--- config.mk ---
export PLATFORM = ihp-sg13g2
export DESIGN_NAME = processors_unit
export DESIGN_NICKNAME = d
export VERILOG_FILES = /design/src/rtl/processors_unit.sv
export SDC_FILE = /design/constraint.sdc
export NUM_CORES = 1
export LEC_CHECK = 0
export ABC_AREA = 1
export BUFFER_PORTS_ARGS = -buffer_cell sg13g2_buf_2
export CORE_ASPECT_RATIO = 0.9
export CORE_MARGIN = 20
export CORE_UTILIZATION = 35
export CTS_CLUSTER_SIZE = 4
export DETAILED_ROUTE_END_ITERATION = 12
export HOLD_SLACK_MARGIN = 0.08
export SLEW_MARGIN = 20
export SYNTH_ARGS = -nofsm -noshare
export SYNTH_HDL_FRONTEND = slang
export SYNTH_SLANG_ARGS = --single-unit
--- constraint.sdc ---
create_clock -name clk -period 2.6 [get_ports clk]
set_input_delay 0.39 -clock clk [delete_from_list [all_inputs] [get_ports clk]]
set_output_delay 0.39 -clock clk [all_outputs]
set_load 0.02 [all_outputs]
--- src/rtl/processors_unit.sv ---
// Alpha-composition frame engine: blends a switch-selected foreground colour over a
// generated background and streams a 400x400 frame as packed R/G/B 4-pixel words.
// Latency: GPIOEn two cycles after swInicio is sampled high, then one word per cycle (R,G,B).
// Backpressure: none; the GPIO consumer must accept every strobe as it is presented.
//
// Ports:
//   clk, rst (async, active-low)       single clock domain
//   swInicio                           frame start level
//   swIn{R,G,B}{0,25,75,100}           foreground level per channel
//   swTD{0,25,75,100}                  alpha level
//   swH/swV/swD/swP                    background select (H>V>D>P)
//   GPIO[31:0]                         4 lanes of one channel, lane 0 = pixel x
//   GPIOEnR/G/B, GPIOEn                data strobes / frame-start strobe
// Build option: define BG_PATTERN_EN to enable the checker background on swP.
// Coordinates are held in 9 bits, so WIDTH and HEIGHT must not exceed 512.
module processors_unit #(
  parameter int WIDTH  = 400,
  parameter int HEIGHT = 400
) (
  input  logic        clk,
  input  logic        rst,
  input  logic        swInicio,
  input  logic        swInR0,
  input  logic        swInR25,
  input  logic        swInR75,
  input  logic        swInR100,
  input  logic        swInG0,
  input  logic        swInG25,
  input  logic        swInG75,
  input  logic        swInG100,
  input  logic        swInB0,
  input  logic        swInB25,
  input  logic        swInB75,
  input  logic        swInB100,
  input  logic        swTD0,
  input  logic        swTD25,
  input  logic        swTD75,
  input  logic        swTD100,
  input  logic        swH,
  input  logic        swV,
  input  logic        swD,
  input  logic        swP,
  output logic [31:0] GPIO,
  output logic        GPIOEnR,
  output logic        GPIOEnG,
  output logic        GPIOEnB,
  output logic        GPIOEn
);

  typedef enum logic [2:0] {ST_IDLE, ST_START, ST_R, ST_G, ST_B, ST_DONE} state_t;
  typedef enum logic [2:0] {BG_NONE, BG_H, BG_V, BG_D, BG_P} bg_sel_t;

  // The "0" level selects produce the same value as no selection at all.
  logic unused_zero_sel;
`ifdef BG_PATTERN_EN
  assign unused_zero_sel = swInR0 | swInG0 | swInB0 | swTD0;
`else
  assign unused_zero_sel = swInR0 | swInG0 | swInB0 | swTD0 | swP;
`endif

  // Priority encoders for the level switches: {100, 75, 25}.
  function automatic logic [7:0] colour_level(input logic [2:0] s);
    logic [7:0] v;
    v = 8'd0;
    if (s[2])      v = 8'd255;
    else if (s[1]) v = 8'd191;
    else if (s[0]) v = 8'd64;
    return v;
  endfunction

  function automatic logic [8:0] alpha_level(input logic [2:0] s);
    logic [8:0] v;
    v = 9'd0;
    if (s[2])      v = 9'd256;
    else if (s[1]) v = 9'd192;
    else if (s[0]) v = 9'd64;
    return v;
  endfunction

  function automatic logic [7:0] bg_of(input logic [8:0] px, input logic [8:0] py,
                                        input bg_sel_t sel);
    logic [9:0] diag;
    logic [7:0] v;
    diag = {1'b0, px} + {1'b0, py};
    v    = 8'h00;
    case (sel)
      BG_H:    v = px[8:1];
      BG_V:    v = py[8:1];
      BG_D:    v = diag[9:2];
`ifdef BG_PATTERN_EN
      BG_P:    v = (px[5] ^ py[5]) ? 8'hff : 8'h00;
`endif
      default: v = 8'h00;
    endcase
    return v;
  endfunction

  // a*fg + (256-a)*bg is at most 256*255, so the shifted result fits 8 bits.
  function automatic logic [7:0] blend(input logic [7:0] fg, input logic [7:0] bg,
                                        input logic [8:0] a);
    logic [16:0] acc;
    acc = 17'(a) * 17'(fg) + 17'(9'd256 - a) * 17'(bg);
    return 8'(acc >> 8);
  endfunction

  state_t      state_q, state_d;
  logic [8:0]  x_q, x_d, y_q, y_d;
  logic [31:0] gpio_q, gpio_d;
  logic        en_r_q, en_r_d, en_g_q, en_g_d, en_b_q, en_b_d, en_f_q, en_f_d;
  logic [7:0]  fg_r_q, fg_r_d, fg_g_q, fg_g_d, fg_b_q, fg_b_d;
  logic [8:0]  alpha_q, alpha_d;
  bg_sel_t     bg_sel_q, bg_sel_d;

  logic [7:0]  chan_fg;
  logic [31:0] word;

  // Word for the channel being emitted this cycle, lanes x..x+3 of row y.
  always_comb begin
    word = '0;
    case (state_q)
      ST_G:    chan_fg = fg_g_q;
      ST_B:    chan_fg = fg_b_q;
      default: chan_fg = fg_r_q;
    endcase
    for (int l = 0; l < 4; l++) begin
      word[8*l +: 8] = blend(chan_fg, bg_of(x_q + 9'(l), y_q, bg_sel_q), alpha_q);
    end
  end

  always_comb begin
    state_d  = state_q;
    x_d      = x_q;
    y_d      = y_q;
    gpio_d   = gpio_q;
    en_r_d   = 1'b0;
    en_g_d   = 1'b0;
    en_b_d   = 1'b0;
    en_f_d   = 1'b0;
    fg_r_d   = fg_r_q;
    fg_g_d   = fg_g_q;
    fg_b_d   = fg_b_q;
    alpha_d  = alpha_q;
    bg_sel_d = bg_sel_q;
    case (state_q)
      ST_IDLE: begin
        if (swInicio) begin
          fg_r_d  = colour_level({swInR100, swInR75, swInR25});
          fg_g_d  = colour_level({swInG100, swInG75, swInG25});
          fg_b_d  = colour_level({swInB100, swInB75, swInB25});
          alpha_d = alpha_level({swTD100, swTD75, swTD25});
          if (swH)      bg_sel_d = BG_H;
          else if (swV) bg_sel_d = BG_V;
          else if (swD) bg_sel_d = BG_D;
`ifdef BG_PATTERN_EN
          else if (swP) bg_sel_d = BG_P;
`endif
          else          bg_sel_d = BG_NONE;
          x_d     = '0;
          y_d     = '0;
          state_d = ST_START;
        end
      end
      ST_START: begin
        en_f_d  = 1'b1;
        gpio_d  = '0;
        state_d = ST_R;
      end
      ST_R: begin
        en_r_d  = 1'b1;
        gpio_d  = word;
        state_d = ST_G;
      end
      ST_G: begin
        en_g_d  = 1'b1;
        gpio_d  = word;
        state_d = ST_B;
      end
      ST_B: begin
        en_b_d  = 1'b1;
        gpio_d  = word;
        state_d = ST_R;
        if (x_q == 9'(WIDTH - 4)) begin
          x_d = '0;
          if (y_q == 9'(HEIGHT - 1)) begin
            y_d     = '0;
            state_d = ST_DONE;
          end else begin
            y_d = y_q + 9'd1;
          end
        end else begin
          x_d = x_q + 9'd4;
        end
      end
      ST_DONE: begin
        if (!swInicio) state_d = ST_IDLE;
      end
      default: state_d = ST_IDLE;
    endcase
  end

  always_ff @(posedge clk or negedge rst) begin
    if (!rst) begin
      state_q  <= ST_IDLE;
      x_q      <= '0;
      y_q      <= '0;
      gpio_q   <= '0;
      en_r_q   <= 1'b0;
      en_g_q   <= 1'b0;
      en_b_q   <= 1'b0;
      en_f_q   <= 1'b0;
      fg_r_q   <= '0;
      fg_g_q   <= '0;
      fg_b_q   <= '0;
      alpha_q  <= '0;
      bg_sel_q <= BG_NONE;
    end else begin
      state_q  <= state_d;
      x_q      <= x_d;
      y_q      <= y_d;
      gpio_q   <= gpio_d;
      en_r_q   <= en_r_d;
      en_g_q   <= en_g_d;
      en_b_q   <= en_b_d;
      en_f_q   <= en_f_d;
      fg_r_q   <= fg_r_d;
      fg_g_q   <= fg_g_d;
      fg_b_q   <= fg_b_d;
      alpha_q  <= alpha_d;
      bg_sel_q <= bg_sel_d;
    end
  end

  assign GPIO    = gpio_q;
  assign GPIOEnR = en_r_q;
  assign GPIOEnG = en_g_q;
  assign GPIOEnB = en_b_q;
  assign GPIOEn  = en_f_q;

endmodule

* After elaboration in Yosys (flattened, before gate mapping) *
Index checks and enable logic that the tools add are counted.

cells by class
  add/subtract/negate cells = 14
  multipliers = 5
  div/mod/pow operators = 0
  $lt $le $gt $ge = 0
  equality and inequality tests = 13
  shifts and indexed selects = 0
  multiplexer cells = 36
  bitwise operators = 0
  reductions and logical operators = 8

operator list
  cell                  number
  $pmux 8 s3            4
  $add 16x16->16        4
  $pmux 32 s2           1
  $mux 8                7
  $mul 17x8->16         3
  $mux 9                5
  $add 9x9->10          4
  $pmux 9 s2            2
  $mux 7                4
  $add 9x1->9 const B   2
  $add 9x2->9 const B   2
  $eq 9x9->1 const B    2
  $pmux 3 s6            1
  $mul 10x9->16         1
  $mul 9x8->16          1
  $pmux 8 s2            1
  $eq 3x2->1 const B    4
  $mux 3                4
  $sub 9x9->10 const A  1
  $add 9x3->9 const B   1
  $eq 3x1->1 const B    2
  $eq 3x3->1 const B    2
  $mux 2                3
  $ne 2x2->1 const B    3
  6 further kinds       12

word-level totals
  bits in registers = 93
  bits in latches = 0
  memory bits (writable) = 0
  bits in read-only memories = 0
  input bits = 23
  output and inout port bits = 36
  word-level logic and storage cells = 89
  memories = 0

* Depth between registers and ports, before layout *
Gate-level depths: netlist of run 1.

  word-level depth = 6
  gate-level depth with buffers = 41
  mapped depth without buffers = 37

* Worst setup path before layout of run 1 *
OpenSTA, ideal clock, no wires.

  kind = register -> register
  start = reg x_q[2]
  end = reg gpio_q[7], in the netlist GPIO[7]
  setup time = 119 ps
  arrival = 2638 ps
  required time = 2481 ps
  setup slack = -156 ps
  cell stages (with the launch flop) = 27
  path buffers = 2
  clock period less this slack = 2756 ps
  cells stage by stage = dfrbpq_1 buf_16 xor2_1 a21oi_1 nor2_1 inv_2 nand2_2 and2_2 buf_4 xnor2_1 xnor2_1 xnor2_1 nand2b_2 nand2_1 xor2_1 xnor2_1 nor2_2 nor2_1 inv_4 a21oi_1 o21ai_1 a21oi_2 nor2_2 nor2b_2 nand2b_2 nand3_1 nand2_2

on the way
  cells in the longest elaborated chain, start to end = 5

ends and longest elaborated chain
  element                   RTL line  RTL
  start: declaration        107       logic [8:0] x_q, x_d, y_q, y_d;
  start signal: assignment  204       x_q <= '0;
  start signal: assignment  218       x_q <= x_d;
  $add 9x9->10              84        diag = {1'b0, px} + {1'b0, py};
  $pmux 8 s3 *              86        case (sel)
  $mul 17x8->16 *           102       acc = 17'(a) * 17'(fg) + 17'(9'd256 - a) * 17'(bg);
  $add 16x16->16 *          102
  $pmux 32 s2 *             144       case (state_q)
  end signal: assignment    220       gpio_q <= gpio_d;
  end: declaration          108       logic [31:0] gpio_q, gpio_d;

Every way passes the cells marked *; elsewhere a longest branch is shown, timed or not.
A chain may end at the register's enable or synchronous reset.

* Final worst setup path of run 1 *
  start = reg state_q[0]
  end = reg gpio_q[7], in the netlist GPIO[7]

on the way
  cells in the longest elaborated chain, start to end = 5
  elaborated cells between the ends (all ways) = 10
  those cells by class = 1 x add/sub; 1 x mul; 4 x eq/ne; 2 x mux; 2 x reduce/logical

ends and longest elaborated chain
  element                                   RTL line  RTL
  start: declaration                        106       state_t state_q, state_d;
  start signal: assignment                  217       state_q <= state_d;
  $eq 3x3->1 or $eq 3x2->1 (tied branches)  120, 144
  $pmux 8 s2                                120       case (state_q)
  $mul 9x8->16                              102
  $add 16x16->16                            102
  $pmux 32 s2                               144

Parallel ways exist; a longest one is shown, timed or not.

==> results of run 1 <==
[cell usage in the layout (no fill, tap or decap), types with 16 or more instances in the layout]
cell and n:
xnor2_1 128, a21oi_2 40, nor2_2 45, buf_1 685, nand2_2 204, inv_2 50
dfrbpq_1 55, nand2b_1 50, a21oi_1 111, buf_16 16, xor2_1 44, nand2_1 327
buf_2 121, nor2_1 96, nand3b_1 17, inv_1 198, o21ai_1 109, nand3_1 176
nor2b_1 23
[cell type report]
cell class                 instances  area (um2)  share of cell area (%)
multi-input combinational       1443       14150                   54.37
clock buffer                      17       749.3                   2.879
timing repair buffer             815        6254                   24.03
clock inverter                    14       76.20                  0.2927
inverter                         250        1546                   5.939
sequential                        66        3253                   12.50
[state kept, by name, summed over array words and instances, names as in the netlist]
| signal | flops |
|---|---|
| GPIO | 32 |
| GPIOEn | 1 |
| GPIOEnB | 1 |
| GPIOEnG | 1 |
| GPIOEnR | 1 |
| alpha_q | 3 |
| bg_sel_q | 2 |
| fg_b_q | 2 |
| fg_g_q | 2 |
| fg_r_q | 2 |
| state_q | 3 |
| x_q | 7 |
| y_q | 9 |
[final timing paths]
kind                                           to  cells past startpoint  slack, ps                   start
setup / recovery              GPIO[7]$_DFFE_PN0P_                     27       -400  state_q[0]$_DFFE_PN0P_
hold / removal             alpha_q[7]$_DFFE_PN0P_                      3        280                  swTD75
setup reg to reg              GPIO[7]$_DFFE_PN0P_                     27       -400  state_q[0]$_DFFE_PN0P_
hold reg to reg               GPIO[8]$_DFFE_PN0P_                      2        290     GPIO[8]$_DFFE_PN0P_
max in group asynchronous    GPIO[24]$_DFFE_PN0P_                      3       1610                     rst
min in group asynchronous      x_q[7]$_DFFE_PN0P_                      1        350                     rst
[worst max-delay path: stages (launching register included)]
cell and delay [ps]:
dfrbpq_2 220, inv_8 30, nor3_2 150, a22oi_1 180, nand2_1 80, nand2_1 70, nand2_2 50, nand2_2 70
xnor2_1 150, xnor2_1 140, nand3_1 150, nand3_1 110, buf_2 120, xnor2_1 130, buf_1 100, nand2_1 40
nand3_1 110, nand2_2 70, nand3_1 160, nand3_1 110, nand2_2 70, nand2_2 50, nand3_1 120, a21oi_2 140
o21ai_1 90, nand2_1 40, nand3_1 100, nand2_2 40
[cell families (layout without fill, tap and decap cells)]
logic type / after synthesis / in the layout / share of synthesized area, %
XOR/XNOR: 172 / 172 / 12.77
AND/OR/NAND/NOR: 991 / 991 / 42.98
flip-flops: 66 / 66 / 16.54
AO/OA/AOI/OAI: 280 / 280 / 13.75
buffers and inverters: 335 / 1096 / 13.97
[routing by layer]
metal / wire (um) / vias up
Metal1: - / 7352
Metal2: 26400 / 5950
Metal3: 19350 / 412
Metal4: 2324 / 5
Metal5: 33 / -
[per-stage QoR]
stage / cells / TNS, ps / util [%] / cell area [um2]
4_1_cts: 2537 / -3334 / 46.11 / 25130
3_3_place_gp: 2437 / -2093 / 43.21 / 23550
6_report: 2605 / -4609 / 47.75 / 26030
3_5_place_dp: 2437 / -4330 / 43.21 / 23550
2_1_floorplan: 1844 / -493.9 / - / 19630
5_1_grt: 2605 / -9370 / 47.75 / 26030
[timing repair]
| action | in CTS | in global routing |
|---|---|---|
| setup buffers | 70 | 74 |
| resized for setup | 79 | 119 |
| setup endpoints to repair | 17 | 24 |
| pin swaps | 78 | 154 |
==> summary.md, run 1 <==
| Metric | Value |
|---|---|
| Outcome | finished with violations |
| Violated checks | fanout limit, setup timing |
| Top-count cell post-synth | nand2_1 |
| Vias in the first global route | 12670 |
| Startpoint Class | flop |
| Slew HR | a little under nine tenths |
| Die W | 289.1 um |
| Syn_nets | 1867 |
| Crit. End Element | flop |
| Synth Register Bits | 66 |
| Post-route minimum period | ~3000 ps |
| WP data required | roughly 2800 ps |
| Die area | 0.07640 mm2 |
| GRT Overall Usage | around 8% |
| Root Driver | buf_8 |
| Maxcap violations | 0 |
| CORE AREA | roughly 0.055 mm2 |
| Skew final | 13.38 ps |
| Via count | 13720 |
| Worst Hold Class | input port to flop |
| I/O pins | 59 |
| Metal3 usage | 11.90% |
| Metal2 usage | between 20% and 30% |
| Initial antenna violation count | 0 |
| Worst-path fanout max | 4 |
| Netlist Area Pre-Place | a little under 0.02 mm2 |
| YS warnings | 1 |
| Residual DRC | 0 |
| CTS tree | built |
| Share of post-route cells with drive strength above 1 | about 20% |
| Pre-CTS setup slack | -390.1 ps |
| Layout fillers | 3467 |
| Final hold vios | 0 |
| Cell count after synthesis | around 1800 |
| Busiest grt layer | Metal2 |
| Seq/Total Area, Yosys | 16.54% |
| First-pass GRT wire length | 75840 um |
| Area growth syn-to-layout | 33.14% |
| Routed wire length | 48110 um |
| Fmax | 333.2 MHz |
| Final nets | ~2600 |
| Fin crit share | 115.4% |
| Hold slack | 276.9 ps |
| Worst endpoint data arrival time | 3180 ps |
| Largest cells by area after synthesis | dfrbpq_1, nand2_1, xnor2_1 |
| Crit Path Class | flop to flop |
| Max-slew violations | 0 |
| GRT overflow | 0 |
| Syn Area/Cell | 10.60 um2 |
| Number of diodes | 0 |
| Post-DRT Antenna Nets | 0 |
| Tightest Pin Transition | 364.3 ps |
| Tapcell Cnt | 0 |
| Max-fanout violation count | 1 |
| Vias per cell | approximately 5.3 |
| Hold buffer count at CTS | 0 |
| Die Span Y | 264.2 um |
| Hpwl dp | 37830 um |
| RSZ-0062 raised after global routing | true |
| TritonCTS Buffers | 17 |
| H-tree depth | 4 |
| Ys flop type | dfrbpq_1 |
| Worst-path clk slew | 30 ps |
| Metal4 Use GR | less than 1% |
| Finish-stage setup viols | 16 |
| Top cell type by total area after synthesis | dfrbpq_1 |
| Synth top area share | 16.54% |
| # port buffers | 53 |
| Initial Util | 35.87% |
| List of most frequent post-synthesis cells | nand2_1, inv_1, nand3_1 |
| Final Wtd Congestion | 0.5101 |
| CTS sink count | 66 |
| Starting DRT DRC Count | 657 |
| Rows | 58 |
| Clock insertion delay at the later pin of the skew report | 310 ps |
| Clock buffer depth | 2 |
| Post-synthesis cell type count | 37 |
| TritonRoute pass-1 iters | 4 |
| Routed length per instance | 18.47 um |
| Fin worst setup slack | -400.9 ps |
| Largest net degree at the start of global routing | 17 |
Power of run 1 is left out: the tool's default activity adds up to more than one toggle a clock period on the data nets, which glitch-free logic cannot reach.
==> run 2, diff against run 1 <==
RECOVER_POWER = 25   (was not set)
==> run 2 against run 1 <==
  * Maximum frequency about the same
  * Register-to-register slack about the same
  * The flow still finishes with violations (fanout limit, setup timing)
  * Critical path depth unchanged
==> summary.md, run 2 (synthesized netlist as in run 1, its figures left out) <==
| Metric | Value |
|---|---|
| Starting DRT DRC Count | 657 (unchanged) |
| Final hold vios | 0 (unchanged) |
| Startpoint Class | flop |
| Post-route minimum period | 3001 ps (-0.03800 ps) |
| Post-DP Area | 0.02355 mm2 (unchanged) |
| First-pass GRT wire length | 75840 um (unchanged) |
| TritonRoute pass-1 iters | 4 (unchanged) |
| GRT overflow | 0 (unchanged) |
| Fmax | 333.2 MHz (about the same) |
| Vias in the first global route | 12670 (unchanged) |
| Levels on crit path | 27 (unchanged) |
| RSZ-0062 raised after global routing | true |
| Routed length per instance | 18.47 um (about the same) |
| Crit Path Class | flop to flop |
| Die area | 0.07640 mm2 (unchanged) |
| Largest delay contributor family on the critical path | simple AND/OR/NAND/NOR gates |
| Maxcap violations | 0 (unchanged) |
| Violated checks | fanout limit, setup timing |
| Worst path bufs/invs | 3 (unchanged) |
| Max-fanout violation count | 1 (unchanged) |
| Area growth syn-to-layout | 33.13% (about the same) |
| Tightest Pin Transition | 364.3 ps (unchanged) |
| Fin worst setup slack | -400.8 ps (+0.03800 ps) |
| Clock insertion delay at the later pin of the skew report | 310 ps (about the same) |
| Largest net degree at the start of global routing | 17 (unchanged) |
| Residual DRC | 0 (unchanged) |
| Routed wire length | 48110 um (about the same) |
| Max-slew violations | 0 (unchanged) |
| Worst Hold Class | input port to flop |
| Commonest non-fill, non-tap cell in the layout | buf_1 |
| Tapcell Cnt | 0 (unchanged) |
| Final Wtd Congestion | 0.5101 (unchanged) |
| Worst-path clk slew | 30 ps (about the same) |
| H-tree depth | 4 (unchanged) |
| Final nets | 2616 (unchanged) |
| CP max-delay cell | dfrbpq_2 |
| Design Area, Final | 0.02603 mm2 (about the same) |
| Layout fillers | 3468 (+0.029%) |
| Largest register FFs | 32 (unchanged) |
| Highest-count cells in the layout ignoring fill and taps | buf_1, nand2_1, nand2_2 |
| Worst path max stage delay | 220 ps (about the same) |
| Initial Util | 35.87% (unchanged) |
| Via count | 13710 (-0.044%) |
| Skew final | 14.47 ps (+1.083 ps) |
| Vias per cell | 5.264 (about the same) |
| Crit path top cell by count | nand3_1 |
| CTS tree | built |
| Finish-stage setup viols | 16 (unchanged) |
| Rows | 58 (unchanged) |
| Die W | 289.1 um (unchanged) |
| Fin crit share | 115.4% (about the same) |
| Hpwl dp | 37830 um (unchanged) |
| Initial antenna violation count | 0 (unchanged) |
| Flop2flop setup slack | -400 ps (about the same) |
| CORE AREA | 0.05451 mm2 (unchanged) |
| Slew HR | 85.47% (unchanged) |
| Critical Path Source | state_q[0]$_DFFE_PN0P_ |
| # port buffers | 53 (unchanged) |
| Clock buffer depth | 2 (unchanged) |
| TritonCTS Buffers | 17 (unchanged) |
| Share of post-route cells with drive strength above 1 | 20.31% (-0.038 points) |
| CTS sink count | 66 (unchanged) |
| Die Span Y | 264.2 um (unchanged) |
| Reg-to-Reg Start | state_q[0]$_DFFE_PN0P_ |
| Number of diodes | 0 (unchanged) |
| Worst-path fanout max | 4 (unchanged) |
| GRT Overall Usage | 8.101% (unchanged) |
| Critical R2R Capture | GPIO[7]$_DFFE_PN0P_ |
| Worst endpoint data arrival time | 3180 ps (about the same) |
| WP data required | 2780 ps (about the same) |
| Post-DRT Antenna Nets | 0 (unchanged) |
| Setup crit end | GPIO[7]$_DFFE_PN0P_ |
| Root Driver | buf_8 |
| Outcome | finished with violations |
| R2R cell count | 27 (unchanged) |
| I/O pins | 59 (unchanged) |
| Crit. End Element | flop |
run 2: changes by cell type in the layout (fill, tap and decap cells not counted):
cell and change:
buf_1 +1, buf_2 -1
run 2: routing by layer:
metal   wire length (um)  vias to the layer above  GRT usage, %
Metal1                 -                     7352             -
Metal2             26410                     5946         21.47
Metal3             19360                      410         11.90
Metal4              2312                        5        0.1425
Metal5                33                        -             0
run 2: through the flow:
stage | util, % | TNS (ps) | hold WS (ps) | setup slack, ps | std cells
finish | 47.75 | -4600 | 276.7 | -400.8 | 2605
global route | 47.75 | -9370 | 248.3 | -680.6 | 2605
CTS | 46.11 | -3334 | 250.3 | -332.4 | 2537
detailed placement | 43.21 | -4330 | 281.4 | -390.1 | 2437
global placement | 43.21 | -2093 | 276.0 | -223.4 | 2437
floorplan | - | -493.9 | 277.9 | -140.4 | 1844
run 2: repair_timing:
action / 4_1_cts / 5_1_grt
pin swaps: 78 / 154
setup buffers: 70 / 74
cloned: 0 / 0
resized for setup: 79 / 119
setup endpoints to repair: 17 / 24
hold buffers: 0 / 0
run 2: worst min-delay path by stage:
stage	end	slack, ps	depth (start not counted)	from
6_report	alpha_q[7]$_DFFE_PN0P_	280	3	swTD75
5_1_grt	fg_b_q[6]$_DFFE_PN0P_	250	3	swInB100
4_1_cts	alpha_q[7]$_DFFE_PN0P_	250	3	swTD75
3_5_place_dp	GPIO[11]$_DFFE_PN0P_	280	2	GPIO[11]$_DFFE_PN0P_
3_3_place_gp	GPIO[11]$_DFFE_PN0P_	280	2	GPIO[11]$_DFFE_PN0P_
2_1_floorplan	fg_g_q[5]$_DFFE_PN0P_	280	2	fg_g_q[5]$_DFFE_PN0P_
run 2: worst min-delay path, cell delays in order:
cell     delay, ps
buf_2           60
nand2_1         40
o21ai_1         40
run 2: final cells by class:
cell class              count  area, um2  area share [%]
multi-input cells        1443      14150           54.37
flip-flops and latches     66       3253           12.50
clock buffers              17      749.3           2.879
repair buffers            815       6252           24.02
clock inverters            14      76.20          0.2928
inverters                 250       1546           5.939
Power of run 2 is left out for the same reason.
==> run 3, diff against run 2 <==
CTS_BUF_LIST = sg13g2_buf_4 sg13g2_buf_8   (was not set)
==> run 3 against run 2 <==
  * The flow still finishes with violations (fanout limit, setup timing)
  * Cell area shrank 2.3%
  * Worst setup slack improved by 0.89 ps
  * Count of clock-buffer cells in the layout stayed put
  * Non-clock buffer count decreased by 22
  * First-iteration DRC count decreased by 4.3%
  * Critical path depth is 1 higher
  * Register-to-register slack about the same
  * Cell count fell by 0.84%
  * Maximum frequency hardly changed
  * Global-route usage shrank 0.080 points
  * Routed wire length fell by 2.0%
  * Via count down 2.2%
  * Critical endpoint unchanged
==> summary.md, run 3 (synthesized netlist as in run 1, its figures left out) <==
| Metric | Value |
|---|---|
| Rows | 58 (unchanged) |
| Clock buffer depth | 2 (unchanged) |
| GRT overflow | 0 (unchanged) |
| Area growth syn-to-layout | 30.06% |
| Starting DRT DRC Count | 629 (-4.3%) |
| Highest-count cells in the layout ignoring fill and taps | buf_1, nand2_1, inv_1 |
| Share of post-route cells with drive strength above 1 | 19.16% (-1.1 points) |
| Residual DRC | 0 (unchanged) |
| Finish-stage setup viols | 18 (+2) |
| Crit Path Class | flop to flop |
| Worst-path clk slew | 30 ps (about the same) |
| Violated checks | fanout limit, setup timing |
| Area of the multi-input gates | 0.01407 mm2 (-0.56%) |
| Worst Hold Class | flop to flop |
| Fmax | 333.3 MHz (about the same) |
| Pre-CTS setup slack | -390.1 ps (unchanged) |
| Final Wtd Congestion | 0.5101 (unchanged) |
| Final hold vios | 0 (unchanged) |
| Fin crit share | 115.4% (about the same) |
| Via count | 13410 (-2.2%) |
| Routed wire length | 47140 um (-2.0%) |
| Root Driver | buf_8 |
| Commonest non-fill, non-tap cell in the layout | buf_1 |
| Die area | 0.07640 mm2 (unchanged) |
| H-tree depth | 4 (unchanged) |
| Tapcell Cnt | 0 (unchanged) |
| CP max-delay cell | dfrbpq_2 |
| CTS tree | built |
| Slew HR | 85.77% (+0.30 points) |
| Max-fanout violation count | 1 (unchanged) |
| Max-slew violations | 0 (unchanged) |
| # port buffers | 53 (unchanged) |
| CORE AREA | 0.05451 mm2 (unchanged) |
| Critical R2R Capture | GPIO[7]$_DFFE_PN0P_ |
| TritonCTS Buffers | 17 (unchanged) |
| Flop2flop setup slack | -400 ps (about the same) |
| Die W | 289.1 um (unchanged) |
| Hold Path End | GPIO[8]$_DFFE_PN0P_ |
| Largest delay contributor family on the critical path | simple AND/OR/NAND/NOR gates |
| Hold-critical path depth | 2 (-1) |
| Final nets | 2594 (-0.84%) |
| Crit. End Element | flop |
| I/O pins | 59 (unchanged) |
| Number of diodes | 0 (unchanged) |
| WP data required | 2720 ps (-60 ps) |
| Vias per cell | 5.192 (-1.4%) |
| RSZ-0062 raised after global routing | true |
| Vias in the first global route | 12630 (-0.35%) |
| Fin worst setup slack | -400.0 ps (+0.8860 ps) |
| TritonRoute pass-1 iters | 5 (+1) |
| Worst-path fanout max | 4 (unchanged) |
| First-pass GRT wire length | 75110 um (-0.97%) |
| Worst path max stage delay | 230 ps (about the same) |
| Hold_sp | GPIO[8]$_DFFE_PN0P_ |
| Tightest Pin Transition | 356.9 ps (-7.404 ps) |
| Initial antenna violation count | 0 (unchanged) |
| CTS sink count | 66 (unchanged) |
| Skew final | 8.841 ps (-5.626 ps) |
| Largest register FFs | 32 (unchanged) |
| Reg-to-Reg Start | state_q[0]$_DFFE_PN0P_ |
| Clock insertion delay at the later pin of the skew report | 240 ps (-70 ps) |
| GRT Overall Usage | 8.021% (-0.080 points) |
| R2R cell count | 28 (+3.7%) |
| Initial Util | 35.87% (unchanged) |
| Outcome | finished with violations |
| Largest net degree at the start of global routing | 17 (unchanged) |
| Startpoint Class | flop |
| Layout fillers | 3524 (+1.6%) |
| Post-DRT Antenna Nets | 0 (unchanged) |
| Hpwl dp | 37830 um (unchanged) |
| Maxcap violations | 0 (unchanged) |
| Reg area | 0.003253 mm2 (unchanged) |
| Worst endpoint data arrival time | 3120 ps (-60 ps) |
| Worst path bufs/invs | 3 (unchanged) |
| Post-route minimum period | 3000 ps (-0.8860 ps) |
| Die Span Y | 264.2 um (unchanged) |
| Routed length per instance | 18.25 um (-1.2%) |
## run 3: cell types whose count changed in the layout (fill, tap and decap cells not counted), moves of 2 or more
| cell | change |
|---|---|
| nand2_1 | +19 |
| inv_1 | +3 |
| buf_2 | -11 |
| a21oi_1 | +4 |
| buf_16 | -16 |
| a21oi_2 | -4 |
| buf_1 | -12 |
| buf_8 | +17 |
| nand2_2 | -19 |
| inv_2 | -2 |
## run 3: per-layer routing
layer   share of wire (%)  global-route usage, %  routed length, um
Metal5               0.16                      0                 77
Metal4                4.8                 0.2394               2258
Metal3                 40                  11.94              19040
Metal2                 55                  20.95              25760
## run 3: worst max path at each step
stage	start	endpoint	slack, ps	depth (start not counted)
after floorplan	x_q[2]$_DFFE_PN0P_	GPIO[23]$_DFFE_PN0P_	-140	26
after global placement	y_q[3]$_DFFE_PN0P_	GPIO[7]$_DFFE_PN0P_	-220	31
after detailed placement	state_q[2]$_DFFE_PN0P_	GPIO[7]$_DFFE_PN0P_	-390	29
after CTS	state_q[2]$_DFFE_PN0P_	GPIO[7]$_DFFE_PN0P_	-340	29
after global routing	state_q[0]$_DFFE_PN0P_	GPIO[7]$_DFFE_PN0P_	-640	30
final	state_q[0]$_DFFE_PN0P_	GPIO[7]$_DFFE_PN0P_	-400	28
## run 3: per-stage QoR
step | util (%) | std cells | hold slack [ps] | cell area (um2) | TNS [ps]
floorplan | - | 1844 | 277.9 | 19630 | -493.9
global placement | 43.21 | 2437 | 276.0 | 23550 | -2093
detailed placement | 43.21 | 2437 | 281.4 | 23550 | -4330
CTS | 45.19 | 2527 | 291.6 | 24630 | -3288
global route | 46.65 | 2583 | 307.4 | 25430 | -9957
finish | 46.65 | 2583 | 288.7 | 25430 | -4784
## run 3: repair_timing
action                     in CTS  in global routing
hold endpoints to repair        0                  0
setup buffers                  59                 60
setup endpoints to repair      17                 23
pin swaps                      64                147
hold buffers                    0                  0
gates resized for setup        54                114
## run 3: cell type report
class                           instances  share of cell area [%]
Clock inverter                         14                  0.2997
Timing Repair Buffer                  793                   23.95
Clock buffer                           17                   1.577
Sequential cell                        66                   12.79
Multi-Input combinational cell       1443                   55.34
Inverter                              250                   6.044
## run 3: tightest hold or removal path, delay by kind of cell (launching register included)
family          cells  cell delay [ps]
compound gates      1               40
flops               1              170
simple gates        1               40
Power of run 3 is left out for the same reason.
